The PDK used here is ASAP7 with modified .lib files: the timing, capacitance and power values were changed, while the .lef, .gds and wire RC files are unchanged. All results below are for the modified .lib, and differ from what the original PDK gives.

--- config.mk ---
export PLATFORM = asap7
export DESIGN_NAME = serial_adder
export DESIGN_NICKNAME = d
export VERILOG_FILES = /design/src/rtl/serial_adder_pkg.sv /design/src/rtl/fa_cell.sv /design/src/rtl/serial_adder.sv
export SDC_FILE = /design/constraint.sdc
export NUM_CORES = 1
export LEC_CHECK = 0
export BUFFER_PORTS_ARGS = -buffer_cell BUFx2_ASAP7_75t_R
export CORE_MARGIN = 1
export CORE_UTILIZATION = 45
export CORNER = TC
export CTS_CLUSTER_DIAMETER = 15
export CTS_CLUSTER_SIZE = 30
export DETAILED_ROUTE_END_ITERATION = 6
export PLACE_DENSITY = 0.67
export SKIP_CTS_REPAIR_TIMING = 1
export SLEW_MARGIN = 20
export SYNTH_ARGS = -nofsm -noshare
export SYNTH_HDL_FRONTEND = slang
export SYNTH_HIERARCHICAL = 1
export SYNTH_MINIMUM_KEEP_SIZE = 0
export SYNTH_SLANG_ARGS = --single-unit
export TC_NLDM_LIB_FILES = /design/modified/asap7sc7p5t_AO_RVT_TT_nldm_211120.lib /design/modified/asap7sc7p5t_INVBUF_RVT_TT_nldm_220122.lib /design/modified/asap7sc7p5t_OA_RVT_TT_nldm_211120.lib /design/modified/asap7sc7p5t_SIMPLE_RVT_TT_nldm_211120.lib /design/modified/asap7sc7p5t_SEQ_RVT_TT_nldm_220123.lib
--- constraint.sdc ---
# times in ps, capacitances in fF
create_clock -name CLK -period 450 [get_ports CLK]
set_input_delay 45 -clock CLK [delete_from_list [all_inputs] [get_ports CLK]]
set_output_delay 45 -clock CLK [all_outputs]
set_load 1 [all_outputs]
--- src/rtl/serial_adder_pkg.sv ---
// Shared constants for the bit-serial adder: FSM encoding and default operand width.
package serial_adder_pkg;

    localparam int unsigned DefaultN = 8;

    localparam logic [0:0] StIdle = 1'b0;
    localparam logic [0:0] StRun  = 1'b1;

endpackage

--- src/rtl/fa_cell.sv ---
// Purely combinational 1-bit full adder; the only arithmetic in the serial adder.
module fa_cell (
    input  logic A,
    input  logic B,
    input  logic CIN,
    output logic S,
    output logic C
);

    assign S = A ^ B ^ CIN;
    assign C = (A & B) | (CIN & (A ^ B));

endmodule

--- src/rtl/serial_adder.sv ---
// Bit-serial adder: one full-adder cell, LSB first, result published after N RUN edges.
module serial_adder
    import serial_adder_pkg::*;
#(
    parameter int unsigned N = DefaultN
) (
    input  logic         CLK,
    input  logic         RST,
    input  logic         START,
    input  logic [N-1:0] A,
    input  logic [N-1:0] B,
    input  logic         CIN,
    output logic         BUSY,
    output logic         DONE,
    output logic [N-1:0] S,
    output logic         COUT
);

    localparam int unsigned CW = $clog2(N);

    logic [0:0]   state_q;
    logic [CW-1:0] cnt_q;
    logic [N-1:0] a_sh_q;
    logic [N-1:0] b_sh_q;
    logic [N-1:0] r_sh_q;
    logic         carry_q;
    logic [N-1:0] s_q;
    logic         cout_q;
    logic         done_q;

    logic         cell_s;
    logic         cell_c;
    logic [N-1:0] r_next;

    fa_cell u_fa_cell (
        .A   (a_sh_q[0]),
        .B   (b_sh_q[0]),
        .CIN (carry_q),
        .S   (cell_s),
        .C   (cell_c)
    );

    // Sum bits enter at the MSB so that after N shifts bit 0 sits at the LSB.
    assign r_next = {cell_s, r_sh_q[N-1:1]};

    always_ff @(posedge CLK) begin
        if (RST) begin
            state_q <= StIdle;
            cnt_q   <= '0;
            a_sh_q  <= '0;
            b_sh_q  <= '0;
            r_sh_q  <= '0;
            carry_q <= 1'b0;
            s_q     <= '0;
            cout_q  <= 1'b0;
            done_q  <= 1'b0;
        end else begin
            done_q <= 1'b0;
            unique case (state_q)
                StIdle: begin
                    if (START) begin
                        a_sh_q  <= A;
                        b_sh_q  <= B;
                        carry_q <= CIN;
                        cnt_q   <= '0;
                        state_q <= StRun;
                    end
                end
                StRun: begin
                    a_sh_q  <= a_sh_q >> 1;
                    b_sh_q  <= b_sh_q >> 1;
                    r_sh_q  <= r_next;
                    carry_q <= cell_c;
                    // Counter holds at terminal count rather than wrapping.
                    if (cnt_q == CW'(N - 1)) begin
                        s_q     <= r_next;
                        cout_q  <= cell_c;
                        done_q  <= 1'b1;
                        state_q <= StIdle;
                    end else begin
                        cnt_q <= cnt_q + 1'b1;
                    end
                end
                default: state_q <= StIdle;
            endcase
        end
    end

    assign BUSY = (state_q == StRun);
    assign DONE = done_q;
    assign S    = s_q;
    assign COUT = cout_q;

endmodule

--- asap7_excerpts/config.mk ---
# Some lines of asap7/config.mk
# The design's config.mk overrides what is set with ?=.
export DONT_USE_CELLS          = *x1p*_ASAP7* *xp*_ASAP7*
export DONT_USE_CELLS          += SDF* ICG*
export IO_PLACER_H             ?= M4
export IO_PLACER_V             ?= M5
export PLACE_DENSITY ?= 0.60
export MIN_ROUTING_LAYER       ?= M2
export MIN_CLK_ROUTING_LAYER   ?= M4
export MAX_ROUTING_LAYER       ?= M7
--- asap7_excerpts/tech.lef ---
# Some lines of asap7/lef/asap7_tech_1x_201209.lef
LAYER M1
  TYPE ROUTING ;
  DIRECTION VERTICAL ;
  PITCH 0.036 ;
  WIDTH 0.018 ;
END M1
LAYER M2
  TYPE ROUTING ;
  DIRECTION HORIZONTAL ;
  WIDTH 0.018 ;
  PITCH 0.045 0.036 ;
END M2
LAYER M3
  TYPE ROUTING ;
  DIRECTION VERTICAL ;
  PITCH 0.036 ;
  WIDTH 0.018 ;
END M3
LAYER M4
  TYPE ROUTING ;
  DIRECTION HORIZONTAL ;
  PITCH 0.048 ;
  WIDTH 0.024 ;
END M4
LAYER M5
  TYPE ROUTING ;
  DIRECTION VERTICAL ;
  PITCH 0.048 ;
  WIDTH 0.024 ;
END M5
LAYER M6
  TYPE ROUTING ;
  DIRECTION HORIZONTAL ;
  PITCH 0.064 ;
  WIDTH 0.032 ;
END M6
LAYER M7
  TYPE ROUTING ;
  DIRECTION VERTICAL ;
  PITCH 0.064 ;
  WIDTH 0.032 ;
  TYPE ROUTING ;
  DIRECTION VERTICAL ;
END M7
# Some lines of asap7/lef/asap7sc7p5t_28_R_1x_220121a.lef
SITE asap7sc7p5t
  CLASS CORE ;
  SIZE 0.054 BY 0.270 ;
END asap7sc7p5t
--- asap7_excerpts/setRC.tcl ---
# Some lines of asap7/setRC.tcl
# Resistance in kohm and capacitance in fF, per um of wire. Final timing uses extracted values instead.
set_layer_rc -layer M2 -resistance 4.62311E-02 -capacitance 1.84542E-01
set_layer_rc -layer M3 -resistance 3.63251E-02 -capacitance 1.53955E-01
set_layer_rc -layer M4 -resistance 2.03083E-02 -capacitance 1.89434E-01
set_layer_rc -layer M5 -resistance 1.93005E-02 -capacitance 1.71593E-01
set_layer_rc -layer M6 -resistance 1.18619E-02 -capacitance 1.76146E-01
set_layer_rc -layer M7 -resistance 1.25311E-02 -capacitance 1.47030E-01
set_wire_rc -signal -resistance 3.23151E-02 -capacitance 1.73323E-01
set_wire_rc -clock -resistance 5.13971E-02 -capacitance 1.44549E-01
--- asap7_excerpts/modified/cells.lib ---
/* Modified .lib (not the original ASAP7 values) */
/* An excerpt, not the whole library; the values are the modified ones that the flow read. It holds,
   for a selection of cell families, the type with the most total area after synthesis (run 1). Some
   cells of the worst setup path after synthesis (run 1) are included. Some of that path's arcs have
   their delay table, with only the index points near the path's slews and loads. Where several
   tables fit an arc's edges, the slowest sets its delay; tables that set no delay on this path are
   left out. Further tables are examples, with their first few index points only. All files have the
   units and conditions of the first. Other cells, attributes and tables are omitted. */
/* /design/modified/asap7sc7p5t_AO_RVT_TT_nldm_211120.lib (modified) */
library (asap7sc7p5t_AO_RVT_TT_nldm_211120) {
  delay_model : table_lookup;
  capacitive_load_unit (1,ff);
  leakage_power_unit : "1pW";
  time_unit : "1ps";
  voltage_unit : "1V";
  nom_voltage : 0.7;
  lu_table_template (delay_template_7x7_x1) {
    variable_1 : input_net_transition;
    variable_2 : total_output_net_capacitance;
  }
  power_lut_template (power_template_7x7_x1) {
    variable_1 : input_transition_time;
    variable_2 : total_output_net_capacitance;
  }
  cell (AOI211x1_ASAP7_75t_R) {
    area : 0.17496;
    leakage_power () {
      value : 52.124;
    }
    pin (Y) {
      direction : output;
      function : "(!A1 * !B * !C) + (!A2 * !B * !C)";
      timing () {
        related_pin : "A1";
        timing_sense : negative_unate;
        timing_type : combinational;
        cell_rise (delay_template_7x7_x1) {
          index_1 ("5, 10, 20");
          index_2 ("0.72, 1.44, 2.88");
          values ( \
            "15.0122, 19.754, 29.185", \
            "16.4846, 21.2391, 30.687", \
            "18.9336, 23.7458, 33.2044" \
          );
        }
      }
      internal_power () {
        related_pin : "C";
        when : "(!A1 * !A2 * !B)";
        rise_power (power_template_7x7_x1) {
          index_1 ("5, 10, 20");
          index_2 ("0.72, 1.44, 2.88");
          values ( \
            "0.264496, 0.267967, 0.271002", \
            "0.258027, 0.261377, 0.266437", \
            "0.252673, 0.256286, 0.2582" \
          );
        }
      }
    }
    pin (A1) {
      direction : input;
      capacitance : 0.845993;
    }
    pin (A2) {
      direction : input;
      capacitance : 0.93221;
    }
    pin (B) {
      direction : input;
      capacitance : 0.907092;
    }
    pin (C) {
      direction : input;
      capacitance : 0.993116;
    }
  }
}
/* /design/modified/asap7sc7p5t_INVBUF_RVT_TT_nldm_220122.lib (modified) */
library (asap7sc7p5t_INVBUF_RVT_TT_nldm_211120) {
  lu_table_template (delay_template_7x7_x1) {
    variable_1 : input_net_transition;
    variable_2 : total_output_net_capacitance;
  }
  cell (BUFx2_ASAP7_75t_R) {
    area : 0.0729;
    leakage_power () {
      value : 64.1202;
    }
    pin (Y) {
      direction : output;
      function : "A";
      timing () {
        related_pin : "A";
        timing_sense : positive_unate;
        timing_type : combinational;
        cell_rise (delay_template_7x7_x1) {
          index_1 ("5, 10, 20");
          index_2 ("1.44, 2.88");
          values ( \
            "28.9651, 34.636", \
            "32.0056, 37.5574", \
            "37.531, 43.1204" \
          );
        }
      }
    }
    pin (A) {
      direction : input;
      capacitance : 0.59305;
    }
  }
  cell (INVx1_ASAP7_75t_R) {
    area : 0.04374;
    leakage_power () {
      value : 31.2069;
    }
    pin (Y) {
      direction : output;
      function : "!A";
      timing () {
        related_pin : "A";
        timing_sense : negative_unate;
        timing_type : combinational;
        cell_rise (delay_template_7x7_x1) {
          index_1 ("40, 80");
          index_2 ("0.72, 1.44, 2.88");
          values ( \
            "28.2418, 37.2575, 50.825", \
            "37.9508, 50.6219, 69.7333" \
          );
        }
      }
    }
    pin (A) {
      direction : input;
      capacitance : 0.824504;
    }
  }
}
/* /design/modified/asap7sc7p5t_OA_RVT_TT_nldm_211120.lib (modified) */
library (asap7sc7p5t_OA_RVT_TT_nldm_211120) {
  lu_table_template (delay_template_7x7_x1) {
    variable_1 : input_net_transition;
    variable_2 : total_output_net_capacitance;
  }
  power_lut_template (power_template_7x7_x1) {
    variable_1 : input_transition_time;
    variable_2 : total_output_net_capacitance;
  }
  cell (OA211x2_ASAP7_75t_R) {
    area : 0.11664;
    leakage_power () {
      value : 95.0676;
    }
    pin (Y) {
      direction : output;
      function : "(A1 * B * C) + (A2 * B * C)";
      timing () {
        related_pin : "C";
        timing_sense : positive_unate;
        timing_type : combinational;
        when : "(A1 * A2 * B)";
        cell_fall (delay_template_7x7_x1) {
          index_1 ("5, 10, 20");
          index_2 ("1.44, 2.88");
          values ( \
            "68.8308, 76.3729", \
            "71.8851, 79.4711", \
            "78.3134, 85.8913" \
          );
        }
      }
      internal_power () {
        related_pin : "C";
        when : "(!A1 * A2 * B)";
        rise_power (power_template_7x7_x1) {
          index_1 ("5, 10, 20");
          index_2 ("1.44, 2.88, 5.76");
          values ( \
            "0.213468, 0.220479, 0.229438", \
            "0.211232, 0.218402, 0.227976", \
            "0.209639, 0.216259, 0.225258" \
          );
        }
      }
    }
    pin (A1) {
      direction : input;
      capacitance : 0.722376;
    }
    pin (A2) {
      direction : input;
      capacitance : 0.765024;
    }
    pin (B) {
      direction : input;
      capacitance : 0.582842;
    }
    pin (C) {
      direction : input;
      capacitance : 0.598592;
    }
  }
}
/* /design/modified/asap7sc7p5t_SIMPLE_RVT_TT_nldm_211120.lib (modified) */
library (asap7sc7p5t_SIMPLE_RVT_TT_nldm_211120) {
  lu_table_template (delay_template_7x7_x1) {
    variable_1 : input_net_transition;
    variable_2 : total_output_net_capacitance;
  }
  cell (AND4x1_ASAP7_75t_R) {
    area : 0.10206;
    leakage_power () {
      value : 66.332;
    }
    pin (Y) {
      direction : output;
      function : "(A * B * C * D)";
      timing () {
        related_pin : "A";
        timing_sense : positive_unate;
        timing_type : combinational;
        cell_rise (delay_template_7x7_x1) {
          index_1 ("5, 10, 20");
          index_2 ("0.72, 1.44");
          values ( \
            "29.0578, 33.6092", \
            "30.3032, 34.8935", \
            "33.1865, 37.733" \
          );
        }
      }
    }
    pin (A) {
      direction : input;
      capacitance : 0.808683;
    }
    pin (B) {
      direction : input;
      capacitance : 0.751429;
    }
    pin (C) {
      direction : input;
      capacitance : 0.747053;
    }
    pin (D) {
      direction : input;
      capacitance : 0.772179;
    }
  }
  cell (FAx1_ASAP7_75t_R) {
    area : 0.20412;
    leakage_power () {
      value : 165.507;
    }
    pin (CON) {
      direction : output;
      function : "(!A * !B) + (!A * !CI) + (!B * !CI)";
      timing () {
        related_pin : "B";
        timing_sense : negative_unate;
        timing_type : combinational;
        when : "(A * !CI)";
        cell_fall (delay_template_7x7_x1) {
          index_1 ("20, 40, 80, 160");
          index_2 ("0.72, 1.44, 2.88");
          values ( \
            "33.1643, 40.1383, 53.7801", \
            "42.3512, 50.3039, 64.2043", \
            "55.1288, 65.8036, 83.7555", \
            "71.432, 85.8832, 110.113" \
          );
        }
      }
    }
    pin (SN) {
      direction : output;
      function : "(A * B * !CI) + (A * !B * CI) + (!A * B * CI) + (!A * !B * !CI)";
      timing () {
        related_pin : "CON";
        timing_sense : negative_unate;
        timing_type : combinational_rise;
        when : "(!A * !B * CI)";
        cell_rise (delay_template_7x7_x1) {
          index_1 ("20, 40, 80, 160");
          index_2 ("0.72, 1.44, 2.88");
          values ( \
            "26.723, 33.8332, 47.6483", \
            "35.1856, 44.2283, 59.0892", \
            "46.4537, 59.141, 78.997", \
            "61.692, 78.5797, 105.68" \
          );
        }
      }
    }
    pin (A) {
      direction : input;
      capacitance : 2.44813;
    }
    pin (B) {
      direction : input;
      capacitance : 2.67559;
    }
    pin (CI) {
      direction : input;
      capacitance : 2.00258;
    }
  }
  cell (NAND2x1_ASAP7_75t_R) {
    area : 0.08748;
    leakage_power () {
      value : 73.9008;
    }
    pin (Y) {
      direction : output;
      function : "(!A) + (!B)";
      timing () {
        related_pin : "A";
        timing_sense : negative_unate;
        timing_type : combinational;
        cell_rise (delay_template_7x7_x1) {
          index_1 ("5, 10, 20");
          index_2 ("0.72, 1.44, 2.88");
          values ( \
            "17.226, 22.1466, 31.7438", \
            "20.0735, 25.1556, 34.7209", \
            "26.1462, 31.1325, 40.8162" \
          );
        }
      }
    }
    pin (A) {
      direction : input;
      capacitance : 1.24763;
    }
    pin (B) {
      direction : input;
      capacitance : 1.24782;
    }
  }
  cell (NOR2x1_ASAP7_75t_R) {
    area : 0.08748;
    leakage_power () {
      value : 61.5471;
    }
    pin (Y) {
      direction : output;
      function : "(!A * !B)";
      timing () {
        related_pin : "A";
        timing_sense : negative_unate;
        timing_type : combinational;
        cell_rise (delay_template_7x7_x1) {
          index_1 ("5, 10, 20");
          index_2 ("0.72, 1.44");
          values ( \
            "14.7189, 19.1684", \
            "17.1035, 21.5881", \
            "20.8895, 25.8797" \
          );
        }
      }
    }
    pin (A) {
      direction : input;
      capacitance : 1.49203;
    }
    pin (B) {
      direction : input;
      capacitance : 1.5156;
    }
  }
  cell (OR2x2_ASAP7_75t_R) {
    area : 0.08748;
    leakage_power () {
      value : 72.0893;
    }
    pin (Y) {
      direction : output;
      function : "(A) + (B)";
      timing () {
        related_pin : "A";
        timing_sense : positive_unate;
        timing_type : combinational;
        cell_fall (delay_template_7x7_x1) {
          index_1 ("20, 40, 80");
          index_2 ("1.44, 2.88");
          values ( \
            "49.6303, 55.8649", \
            "58.0888, 64.3759", \
            "70.4842, 77.1431" \
          );
        }
      }
    }
    pin (A) {
      direction : input;
      capacitance : 0.552322;
    }
    pin (B) {
      direction : input;
      capacitance : 0.567633;
    }
  }
}
/* /design/modified/asap7sc7p5t_SEQ_RVT_TT_nldm_220123.lib (modified) */
library (asap7sc7p5t_SEQ_RVT_TT_nldm_220123) {
  lu_table_template (delay_template_7x7) {
    variable_1 : input_net_transition;
    variable_2 : total_output_net_capacitance;
  }
  power_lut_template (passive_power_template_7x1) {
    variable_1 : input_transition_time;
  }
  cell (DFFHQNx1_ASAP7_75t_R) {
    area : 0.2916;
    leakage_power () {
      value : 186.087;
    }
    pin (QN) {
      direction : output;
      function : "IQN";
      timing () {
        related_pin : "CLK";
        timing_sense : non_unate;
        timing_type : rising_edge;
        cell_fall (delay_template_7x7) {
          index_1 ("5, 10");
          index_2 ("1.44, 2.88");
          values ( \
            "81.0066, 94.3118", \
            "83.7864, 97.093" \
          );
        }
      }
    }
    pin (CLK) {
      direction : input;
      capacitance : 0.545946;
      internal_power () {
        when : "(!D * !QN)";
        fall_power (passive_power_template_7x1) {
          index_1 ("5, 10");
          values ( \
            "0.768942, 0.764343" \
          );
        }
      }
    }
    pin (D) {
      direction : input;
      capacitance : 0.642645;
    }
    ff (IQN,IQNN) {
      clocked_on : "CLK";
      next_state : "!D";
    }
  }
}
The following results are with the modified .lib, not the original.
# == Word-level counts from Yosys, hierarchy flattened ==
# Cells that the tools add are included.
# op_classes
bitwise,6
eq_ne,3
mux,13
n_reduce_logical,3
addsub,1
# ops
cell,n
$pmux 8 s2,2
$mux 8,2
$mux 3,2
$pmux 3 s2,1
$mux 1,4
$ne 2x2->1 const B,2
$pmux 1 s2,2
$reduce_and 2->1,2
$add 3x1->3 const B,1
$eq 3x3->1 const B,1
$and 1x1->1,2
$reduce_or 2->1,1
$xor 1x1->1,2
$not 1->1,1
$or 1x1->1,1
# totals
ff_bits,39
output_inout_bits,11
in_bits,20
wordCells,35

# == Depth between registers and ports, before layout ==
# Gate-level depths: netlist (run 1).
# depth
word_depth,4
ltp_mapped,5
depth_no_buf,5

# == Modules after synthesis ==
# Netlist (run 1), hierarchy kept.
# by_module_without_submodules
module,n_inst,area_per_inst_um2,cells_per_inst,seq_area_each_um2
serial_adder,1,24.524,178,11.081
fa_cell,1,0.321,3,0.000

# == Worst setup path after synthesis (run 1) ==
# No wires, ideal clock.
# synth_path
path_type,reg2reg
startpoint,register b_sh_q[0]
endpoint,register r_sh_q[7]
period_less_slack_ps,411.0
arrival_time_ps,397.3
n_path_buf,0
path_stages_with_launch,6
required_time_ps,436.3
path_slack_ps,39.0
setup_ps,13.7
cell_sequence,DFFHQNx1 > INVx1 > FAx1 > INVx2 > OR2x2 > OA211x2
# synth_between
elab_chain_cells,2
# synth_lines
element,line_no,rtl
"start, declared",serial_adder.sv:24,logic [N-1:0] b_sh_q;
"start signal, assigned",serial_adder.sv:71,b_sh_q <= b_sh_q >> 1;
$xor 1x1->1 (2 in a row),fa_cell.sv:10,assign S = A ^ B ^ CIN;
net cell_s,serial_adder.sv:31,logic cell_s;
"end signal, assigned",serial_adder.sv:72,r_sh_q <= r_next;
"end, declared",serial_adder.sv:25,logic [N-1:0] r_sh_q;
# The timed path passes the listed nets, and every way through them passes these cells.
# A chain may end at the register's enable or synchronous reset.

# == Worst setup path in the final report (run 1) ==
# Same ends and word-level chain as after synthesis.

# == The excerpt's cells in the synthesized netlist (run 1) ==
# synth_cell_usage
cell,n,total_area_um2
DFFHQNx1,38,11.081
OA211x2,32,3.732
AOI211x1,15,2.624
NAND2x1,21,1.837
INVx1,26,1.137
BUFx2,14,1.021
OR2x2,10,0.875
NOR2x1,4,0.350
AND4x1,2,0.204
FAx1,1,0.204
other types (9),18,1.779
all cells,181,24.844

# == Slew, load and delay along the worst setup path after synthesis (run 1) ==
# No wires, ideal clock.
# synth_path_start
path_type,reg2reg
launch_clock_arrival_ps,0.0
# synth_path_arcs
cell,pins,edges,input_slew_ps,fanout,output_load_fF,arc_delay_ps,t_out_ps
DFFHQNx1,CLK->QN,rise->fall,0.0,2,1.55,79.2,79.2
INVx1,A->Y,fall->rise,41.1,1,2.67,49.4,128.6
FAx1,B->CON,rise->fall,58.9,1,1.58,59.2,187.8
FAx1,CON->SN,fall->rise,67.8,1,1.59,56.4,244.2
INVx2,A->Y,rise->fall,98.8,2,1.10,28.6,272.9
OR2x2,A->Y,fall->fall,36.3,1,0.59,52.8,325.7
OA211x2,C->Y,fall->fall,16.2,1,0.64,71.7,397.3
# synth_path_end
arrival_time_ps,397.3
required_time_ps,436.3
path_slack_ps,39.0

The following results are with the modified .lib, not the original.
==> impl_metrics.prom, run 1 <==
# TYPE chip_impl_metric gauge
chip_impl_info{name="run_status",value="finished clean"} 1
chip_impl_metric{name="number_of_nets_with_antenna_violations_after_detailed_routing",unit=""} 0
chip_impl_info{name="worstSetupStartpointType",value="register"} 1
chip_impl_info{name="ys.flop_type",value="DFFHQNx1_ASAP7_75t_R"} 1
chip_impl_metric{name="timing.critical_path.buf_inv",unit=""} 2
chip_impl_metric{name="synth.ff_latch_count",unit=""} 38
chip_impl_metric{name="final-seq-area",unit="um2"} 11.1
chip_impl_info{name="clk_root_buffer_cell",value="BUFx2_ASAP7_75t_R"} 1
chip_impl_metric{name="relSlewSlack",unit=""} 0.604
chip_impl_metric{name="synth_nets",unit=""} 202
chip_impl_info{name="slowest_stage",value="FAx1_ASAP7_75t_R"} 1
chip_impl_metric{name="row_count",unit=""} 27
chip_impl_metric{name="max-clock-path-buffers",unit=""} 2
chip_impl_metric{name="pin_count_of_the_biggest_net_entering_global_routing",unit=""} 25
chip_impl_metric{name="post_synth_fa_ha_maj_area_fraction",unit=""} 0.00822
chip_impl_metric{name="gpl.final_weighted_congestion",unit=""} 0.492
chip_impl_info{name="crit_type",value="register to register"} 1
chip_impl_metric{name="grt_pass1_vias",unit=""} 1606
chip_impl_metric{name="power.density_cell_area",unit="nW/um2"} 8600
chip_impl_metric{name="area_growth_syn_to_layout",unit="%"} 19.3
chip_impl_metric{name="die_area",unit="um2"} 88.9
chip_impl_metric{name="clk_pin_slew",unit="ps"} 68
chip_impl_metric{name="drt-pass1-iter-count",unit=""} 3
chip_impl_metric{name="final_core_utilization",unit=""} 0.550
chip_impl_metric{name="syn-mean-instance-area",unit="um2"} 0.137
chip_impl_metric{name="antenna_cells_inserted",unit=""} 0
chip_impl_metric{name="wl_m4",unit="um"} 22
chip_impl_info{name="crit_path_cell_trace",value="INVx1 -> FAx1 -> INVx2 -> OR2x2 -> OA211x2"} 1
chip_impl_metric{name="ioPinCount",unit=""} 31
chip_impl_metric{name="min_period",unit="ps"} 438
chip_impl_metric{name="ys_seq_area_frac",unit=""} 0.446
chip_impl_metric{name="finalWirelength",unit="um"} 402
chip_impl_metric{name="setup_viol_count_final",unit=""} 0
chip_impl_info{name="synthDominantAreaCellType",value="DFFHQNx1_ASAP7_75t_R"} 1
chip_impl_metric{name="fmax",unit="GHz"} 2.28
chip_impl_info{name="tritoncts",value="done"} 1
chip_impl_metric{name="global_route.overflow_total",unit=""} 0
chip_impl_info{name="netlist_top_cells_area",value="DFFHQNx1_ASAP7_75t_R, OA211x2_ASAP7_75t_R, AOI211x1_ASAP7_75t_R, NAND2x1_ASAP7_75t_R, INVx1_ASAP7_75t_R"} 1
chip_impl_metric{name="synthDistinctLibCells",unit=""} 19
chip_impl_metric{name="routed-via-count",unit=""} 1608
chip_impl_metric{name="async_flop_share",unit=""} 0
chip_impl_metric{name="synth_area",unit="um2"} 24.8
chip_impl_metric{name="clkSinkCount",unit=""} 38
chip_impl_metric{name="vdd_drop_max",unit="uV"} 1860
chip_impl_metric{name="total_count_of_max_transition_violations_in_the_final_report",unit=""} 0
chip_impl_metric{name="synth_xor_area_frac",unit=""} 0
chip_impl_metric{name="placed_cell_area",unit="um2"} 28.1
chip_impl_metric{name="synth_compound_area_frac",unit=""} 0.288
chip_impl_metric{name="detail_route.wl_per_cell",unit="um"} 1.48
chip_impl_metric{name="dp_hpwl",unit="um"} 280
chip_impl_metric{name="detail_route.iter0.violations",unit=""} 12
chip_impl_metric{name="finish.cell_count_without_fillers",unit=""} 272
chip_impl_info{name="yosysMostFrequentCell",value="DFFHQNx1_ASAP7_75t_R"} 1
chip_impl_metric{name="top_area_cell_type_share_of_the_netlist_area",unit=""} 0.446
chip_impl_metric{name="core_area",unit="um2"} 53.9
chip_impl_metric{name="synth.yosys.warnings",unit=""} 33
chip_impl_metric{name="tightest_slew",unit="ps"} 127
chip_impl_metric{name="port_buffers",unit=""} 30
chip_impl_metric{name="timing.final.hold_violations",unit=""} 0
chip_impl_metric{name="timing.critical_path.arrival",unit="ps"} 517
chip_impl_metric{name="detailroute.wirelength.m3",unit="um"} 198
chip_impl_metric{name="cts-buffers-inserted",unit=""} 5
chip_impl_metric{name="clock_latency_at_the_later_pin_of_the_worst_skew_pair",unit="ps"} 100
chip_impl_metric{name="route.detailed.vias_per_inst",unit=""} 5.91
chip_impl_metric{name="die_w",unit="um"} 9.43
chip_impl_info{name="holdCritPathClass",value="input port to register"} 1
chip_impl_info{name="dominant_combinational_cell_family_by_area_after_synthesis",value="compound AO/OA/AOI/OAI gates"} 1
chip_impl_metric{name="crit_fanout",unit=""} 2
chip_impl_info{name="synth_commonest_cells",value="DFFHQNx1_ASAP7_75t_R, OA211x2_ASAP7_75t_R, INVx1_ASAP7_75t_R, NAND2x1_ASAP7_75t_R, AOI211x1_ASAP7_75t_R"} 1
chip_impl_info{name="rsz_0062_raised_after_global_routing",value="no"} 1
chip_impl_metric{name="power_leakage",unit="nW"} 15.9
chip_impl_metric{name="max_cap_viol_count",unit=""} 0
chip_impl_metric{name="fp.dieH",unit="um"} 9.43
chip_impl_metric{name="global_route_wire_length_before_repair",unit="um"} 682
chip_impl_metric{name="numPlacedInstances",unit=""} 257
chip_impl_metric{name="drive_gt1_frac",unit=""} 0.482
chip_impl_info{name="timing.critical_path.max_delay_family",value="adder cells"} 1
chip_impl_metric{name="nFillCells",unit=""} 283
chip_impl_metric{name="critical_path.max_stage_delay",unit="ps"} 119
chip_impl_metric{name="finish.net_count",unit=""} 238
chip_impl_metric{name="total_global_route_track_usage",unit=""} 0.0604
chip_impl_metric{name="synth_simple_gate_area_frac",unit=""} 0.150
chip_impl_metric{name="final_cell_area",unit="um2"} 29.6
chip_impl_metric{name="multi_input_area",unit="um2"} 11.1
chip_impl_metric{name="crit_required",unit="ps"} 529
chip_impl_metric{name="initial_utilization",unit=""} 0.461
chip_impl_info{name="endpoint_kind",value="register"} 1
chip_impl_metric{name="timing.final.crit_share",unit=""} 0.973
chip_impl_metric{name="timing.clock.skew",unit="ps"} 9.55
chip_impl_metric{name="m2_length",unit="um"} 160
chip_impl_metric{name="netlist_instances",unit=""} 181
chip_impl_metric{name="remaining_drc_errors",unit=""} 0
chip_impl_metric{name="h_tree_level_count",unit=""} 2
==> cell usage in the layout (no fill, tap or decap) <==
cell / n
AND3x1_ASAP7_75t_R: 2
AND4x1_ASAP7_75t_R: 2
AO21x1_ASAP7_75t_R: 3
AOI211x1_ASAP7_75t_R: 15
BUFx2_ASAP7_75t_R: 40
BUFx24_ASAP7_75t_R: 1
BUFx3_ASAP7_75t_R: 9
BUFx4f_ASAP7_75t_R: 1
BUFx6f_ASAP7_75t_R: 2
DFFHQNx1_ASAP7_75t_R: 37
DFFHQNx2_ASAP7_75t_R: 1
FAx1_ASAP7_75t_R: 1
INVx1_ASAP7_75t_R: 25
INVx2_ASAP7_75t_R: 4
NAND2x1_ASAP7_75t_R: 21
NOR2x1_ASAP7_75t_R: 4
OA211x2_ASAP7_75t_R: 32
OA21x2_ASAP7_75t_R: 4
OAI21x1_ASAP7_75t_R: 1
OR2x2_ASAP7_75t_R: 10
OR3x1_ASAP7_75t_R: 1
OR4x1_ASAP7_75t_R: 1
OR4x2_ASAP7_75t_R: 1
==> routing by layer <==
metal | share of wire | track usage | up-vias
M6 | 0 | 0 | 0
M1 | - | - | 680
M5 | 0.052 | 0.0273 | 0
M3 | 0.49 | 0.122 | 44
M4 | 0.055 | 0.0242 | 24
M7 | 0 | 0 | -
M2 | 0.40 | 0.121 | 860
==> path summary, 6_finish.rpt <==
| kind | from | to | slack, ps | depth (start not counted) |
|---|---|---|---|---|
| max | b_sh_q[0]$_SDFFE_PP0P_ | r_sh_q[7]$_SDFFE_PP0P_ | 12 | 5 |
| min | A[2] | a_sh_q[2]$_SDFFE_PP0P_ | 9 | 4 |
| max reg2reg | b_sh_q[0]$_SDFFE_PP0P_ | r_sh_q[7]$_SDFFE_PP0P_ | 12 | 5 |
| min reg2reg | b_sh_q[4]$_SDFFE_PP0P_ | b_sh_q[3]$_SDFFE_PP0P_ | 88 | 1 |
==> kinds of logic after synthesis <==
family | Yosys count
AO/OA/AOI/OAI | 55
buffers and inverters | 45
adder cells (fa/ha/maj) | 1
flip-flops | 38
AND/OR/NAND/NOR | 42
==> where the power goes <==
group	leakage (nW)	total (W)	switching [W]	internal (W)
logic	8.38	0.0000346	0.0000183	0.0000163
registers	6.93	0.000146	0.00000413	0.000142
clock network	0.592	0.0000742	0.0000380	0.0000362
total	15.9	0.000255	0.0000605	0.000194
==> sequential cells by signal, summed over array words and instances, names as in the netlist <==
signal   count
carry_q      1
COUT         1
r_sh_q       7
cnt_q        3
a_sh_q       8
BUSY         1
b_sh_q       8
DONE         1
S            8
==> area by class of cell <==
cell class / count / share of cell area
clock buffer: 7 / 0.0310
clock inverter: 1 / 0.00197
inverter: 28 / 0.0428
multi-input combinational: 98 / 0.374
sequential: 38 / 0.374
tap: 54 / 0.0531
timing repair buffer: 46 / 0.122
==> stage by stage <==
stage	hold WS [ps]	setup slack, ps	total power (W)	setup TNS [ps]
2_1_floorplan	67.7	39.0	0.000179	0
3_3_place_gp	91.6	20.9	0.000185	0
3_5_place_dp	92.6	10.4	0.000185	0
4_1_cts	-29.7	-13.0	0.000255	-13.0
5_1_grt	0.159	2.58	0.000262	0
6_report	8.71	12.2	0.000255	0
==> tightest hold or removal path, stage by stage <==
cell	delay, ps
BUFx2_ASAP7_75t_R	26
NAND2x1_ASAP7_75t_R	17
OA211x2_ASAP7_75t_R	46
AOI211x1_ASAP7_75t_R	13
(Power assumes the default switching activity.)
==> run 2, diff against run 1 <==
- CELL_PAD_IN_SITES_DETAIL_PLACEMENT: default -> 1
- CELL_PAD_IN_SITES_GLOBAL_PLACEMENT: default -> 1
- CORE_MARGIN: 1 -> default
- PLACE_DENSITY: 0.67 -> default
- PLACE_DENSITY_LB_ADDON: default -> 0.1
The following results are with the modified .lib, not the original.
==> impl_metrics.prom, run 2 (synthesized netlist as in run 1, its figures left out) <==
# TYPE chip_impl_metric gauge
chip_impl_metric{name="fp.dieH",unit="um"} 9.43
chip_impl_metric{name="m2_length",unit="um"} 176
chip_impl_info{name="tritoncts",value="done"} 1
chip_impl_info{name="mostFrequentLayoutCell",value="BUFx2_ASAP7_75t_R"} 1
chip_impl_info{name="crit_path_cell_trace",value="BUFx12f -> INVx5 -> BUFx12f -> BUFx6f"} 1
chip_impl_metric{name="switching_share_of_total_power",unit=""} 0.263
chip_impl_info{name="run_status",value="finished clean"} 1
chip_impl_metric{name="detail_route.wl_per_cell",unit="um"} 1.61
chip_impl_metric{name="min_period",unit="ps"} 449
chip_impl_metric{name="power_leakage",unit="nW"} 16.1
chip_impl_metric{name="ioPinCount",unit=""} 31
chip_impl_metric{name="numPlacedInstances",unit=""} 258
chip_impl_metric{name="die_area",unit="um2"} 88.9
chip_impl_metric{name="total_global_route_track_usage",unit=""} 0.0663
chip_impl_info{name="slowest_stage",value="DFFHQNx2_ASAP7_75t_R"} 1
chip_impl_metric{name="final_cell_area",unit="um2"} 29.8
chip_impl_metric{name="number_of_nets_with_antenna_violations_after_detailed_routing",unit=""} 0
chip_impl_metric{name="combinationalPowerShare",unit=""} 0.153
chip_impl_metric{name="antenna_cells_inserted",unit=""} 0
chip_impl_metric{name="port_buffers",unit=""} 30
chip_impl_metric{name="timing.critical_path.arrival",unit="ps"} 404
chip_impl_metric{name="detail_route.iter0.violations",unit=""} 41
chip_impl_info{name="holdCritPathClass",value="input port to register"} 1
chip_impl_metric{name="tightest_slew",unit="ps"} 108
chip_impl_info{name="cpMostUsedCell",value="BUFx12f_ASAP7_75t_R"} 1
chip_impl_info{name="layout.cells.most_common_list",value="BUFx2_ASAP7_75t_R, DFFHQNx1_ASAP7_75t_R, OA211x2_ASAP7_75t_R"} 1
chip_impl_metric{name="design_power_total",unit="W"} 0.000239
chip_impl_info{name="endpoint_kind",value="output port"} 1
chip_impl_metric{name="max_cap_viol_count",unit=""} 0
chip_impl_info{name="worstSetupStartpointType",value="register"} 1
chip_impl_info{name="worstReg2RegEnd",value="S[7]$_SDFFE_PP0P_"} 1
chip_impl_metric{name="grt_pass1_vias",unit=""} 1743
chip_impl_metric{name="placed_cell_area",unit="um2"} 28.2
chip_impl_metric{name="global_route.overflow_total",unit=""} 0
chip_impl_metric{name="die_w",unit="um"} 9.43
chip_impl_metric{name="row_count",unit=""} 27
chip_impl_metric{name="area_growth_syn_to_layout",unit="%"} 20.1
chip_impl_metric{name="relSlewSlack",unit=""} 0.662
chip_impl_metric{name="finalWirelength",unit="um"} 440
chip_impl_metric{name="post_place_worst_slack",unit="ps"} 9.01
chip_impl_metric{name="setup_viol_count_final",unit=""} 0
chip_impl_metric{name="timing.clock.skew",unit="ps"} 10.5
chip_impl_metric{name="initial_utilization",unit=""} 0.461
chip_impl_metric{name="finish.net_count",unit=""} 239
chip_impl_metric{name="total_count_of_max_transition_violations_in_the_final_report",unit=""} 0
chip_impl_metric{name="cts-buffers-inserted",unit=""} 5
chip_impl_metric{name="wl_m4",unit="um"} 21
chip_impl_info{name="crit_type",value="register to output port"} 1
chip_impl_metric{name="vdd_drop_max",unit="uV"} 1460
chip_impl_metric{name="gpl.final_weighted_congestion",unit=""} 0.502
chip_impl_metric{name="global_route_wire_length_before_repair",unit="um"} 756
chip_impl_info{name="cp-startpoint",value="BUSY$_SDFF_PP0_"} 1
chip_impl_metric{name="detailroute.wirelength.m3",unit="um"} 223
chip_impl_metric{name="cell_internal_pwr",unit="W"} 0.000176
chip_impl_info{name="clk_root_buffer_cell",value="BUFx2_ASAP7_75t_R"} 1
chip_impl_metric{name="final_core_utilization",unit=""} 0.553
chip_impl_info{name="critical_path.endpoint",value="BUSY"} 1
chip_impl_metric{name="power.density_cell_area",unit="nW/um2"} 8010
chip_impl_metric{name="rrSetupSlack",unit="ps"} 12
chip_impl_metric{name="crit_fanout",unit=""} 19
chip_impl_metric{name="crit_required",unit="ps"} 405
chip_impl_metric{name="h_tree_level_count",unit=""} 2
chip_impl_metric{name="timing.final.hold_violations",unit=""} 0
chip_impl_metric{name="clkSinkCount",unit=""} 38
chip_impl_metric{name="critical_path.max_stage_delay",unit="ps"} 135
chip_impl_metric{name="r2r_cells",unit=""} 5
chip_impl_metric{name="fmax",unit="GHz"} 2.23
chip_impl_info{name="crit-reg2reg-launch",value="carry_q$_SDFFE_PP0P_"} 1
chip_impl_metric{name="remaining_drc_errors",unit=""} 0
chip_impl_metric{name="finish.cell_count_without_fillers",unit=""} 273
chip_impl_metric{name="clk_pin_slew",unit="ps"} 73
chip_impl_metric{name="share_seq_of_total_power",unit=""} 0.613
chip_impl_metric{name="drt-pass1-iter-count",unit=""} 4
chip_impl_metric{name="max-clock-path-buffers",unit=""} 2
chip_impl_metric{name="timing.final.crit_share",unit=""} 0.999
chip_impl_metric{name="worst_slack",unit="ps"} 0.644
chip_impl_metric{name="drive_gt1_frac",unit=""} 0.498
chip_impl_metric{name="routed-via-count",unit=""} 1645
chip_impl_metric{name="clkPwrFrac",unit=""} 0.234
chip_impl_metric{name="route.detailed.vias_per_inst",unit=""} 6.03
chip_impl_metric{name="switching_power",unit="W"} 0.0000628
chip_impl_metric{name="pin_count_of_the_biggest_net_entering_global_routing",unit=""} 25
chip_impl_metric{name="clock_latency_at_the_later_pin_of_the_worst_skew_pair",unit="ps"} 102
chip_impl_info{name="rsz_0062_raised_after_global_routing",value="yes"} 1
chip_impl_metric{name="core_area",unit="um2"} 53.9
chip_impl_metric{name="dp_hpwl",unit="um"} 309
[run 2: final cells by class]
type,count,area [um2]
well taps,54,1.57
inverters,28,1.36
multi-input cells,98,11.1
clock buffers,6,0.481
flip-flops and latches,38,11.1
repair buffers,47,4.10
fillers,394,24.1
clock inverters,2,0.146
[run 2: through the flow]
stage	hold slack [ps]	setup TNS, ps
floorplan	67.7	0
global placement	91.5	0
detailed placement	94.2	0
CTS	-32.9	-103
global route	2.23	-16.4
finish	3.45	0
[run 2: worst min-delay path by stage]
stage | slack [ps] | from | depth (start not counted) | end
6_report | 3 | RST | 3 | cnt_q[1]$_SDFFE_PP0P_
5_1_grt | 2 | B[3] | 4 | b_sh_q[3]$_SDFFE_PP0P_
4_1_cts | -33 | A[7] | 3 | a_sh_q[7]$_SDFFE_PP0P_
3_5_place_dp | 94 | a_sh_q[2]$_SDFFE_PP0P_ | 1 | a_sh_q[1]$_SDFFE_PP0P_
3_3_place_gp | 92 | a_sh_q[4]$_SDFFE_PP0P_ | 1 | a_sh_q[3]$_SDFFE_PP0P_
2_1_floorplan | 68 | A[7] | 2 | a_sh_q[7]$_SDFFE_PP0P_
[run 2: worst max-delay path: cells and delay by family (launching register included)]
kind	cells	cell delay [ps]
buffers and inverters	4	162
flip-flops	1	135
[run 2: per-layer routing]
| layer | vias to the layer above | GRT usage | share of wire |
|---|---|---|---|
| M1 | 682 | - | - |
| M2 | 888 | 0.132 | 0.40 |
| M3 | 53 | 0.136 | 0.51 |
| M4 | 22 | 0.0252 | 0.048 |
| M5 | 0 | 0.0287 | 0.041 |
| M6 | 0 | 0 | 0 |
| M7 | - | 0 | 0 |
[run 2: power groups by stage]
| stage | Combinational [W] | Clock (W) | Sequential [W] |
|---|---|---|---|
| floorplan | 0.0000275 | 0 | 0.000152 |
| finish | 0.0000367 | 0.0000559 | 0.000147 |
| CTS | 0.0000341 | 0.0000569 | 0.000146 |
| global placement | 0.0000332 | 0 | 0.000152 |
| detailed placement | 0.0000339 | 0 | 0.000152 |
| global route | 0.0000385 | 0.0000597 | 0.000147 |
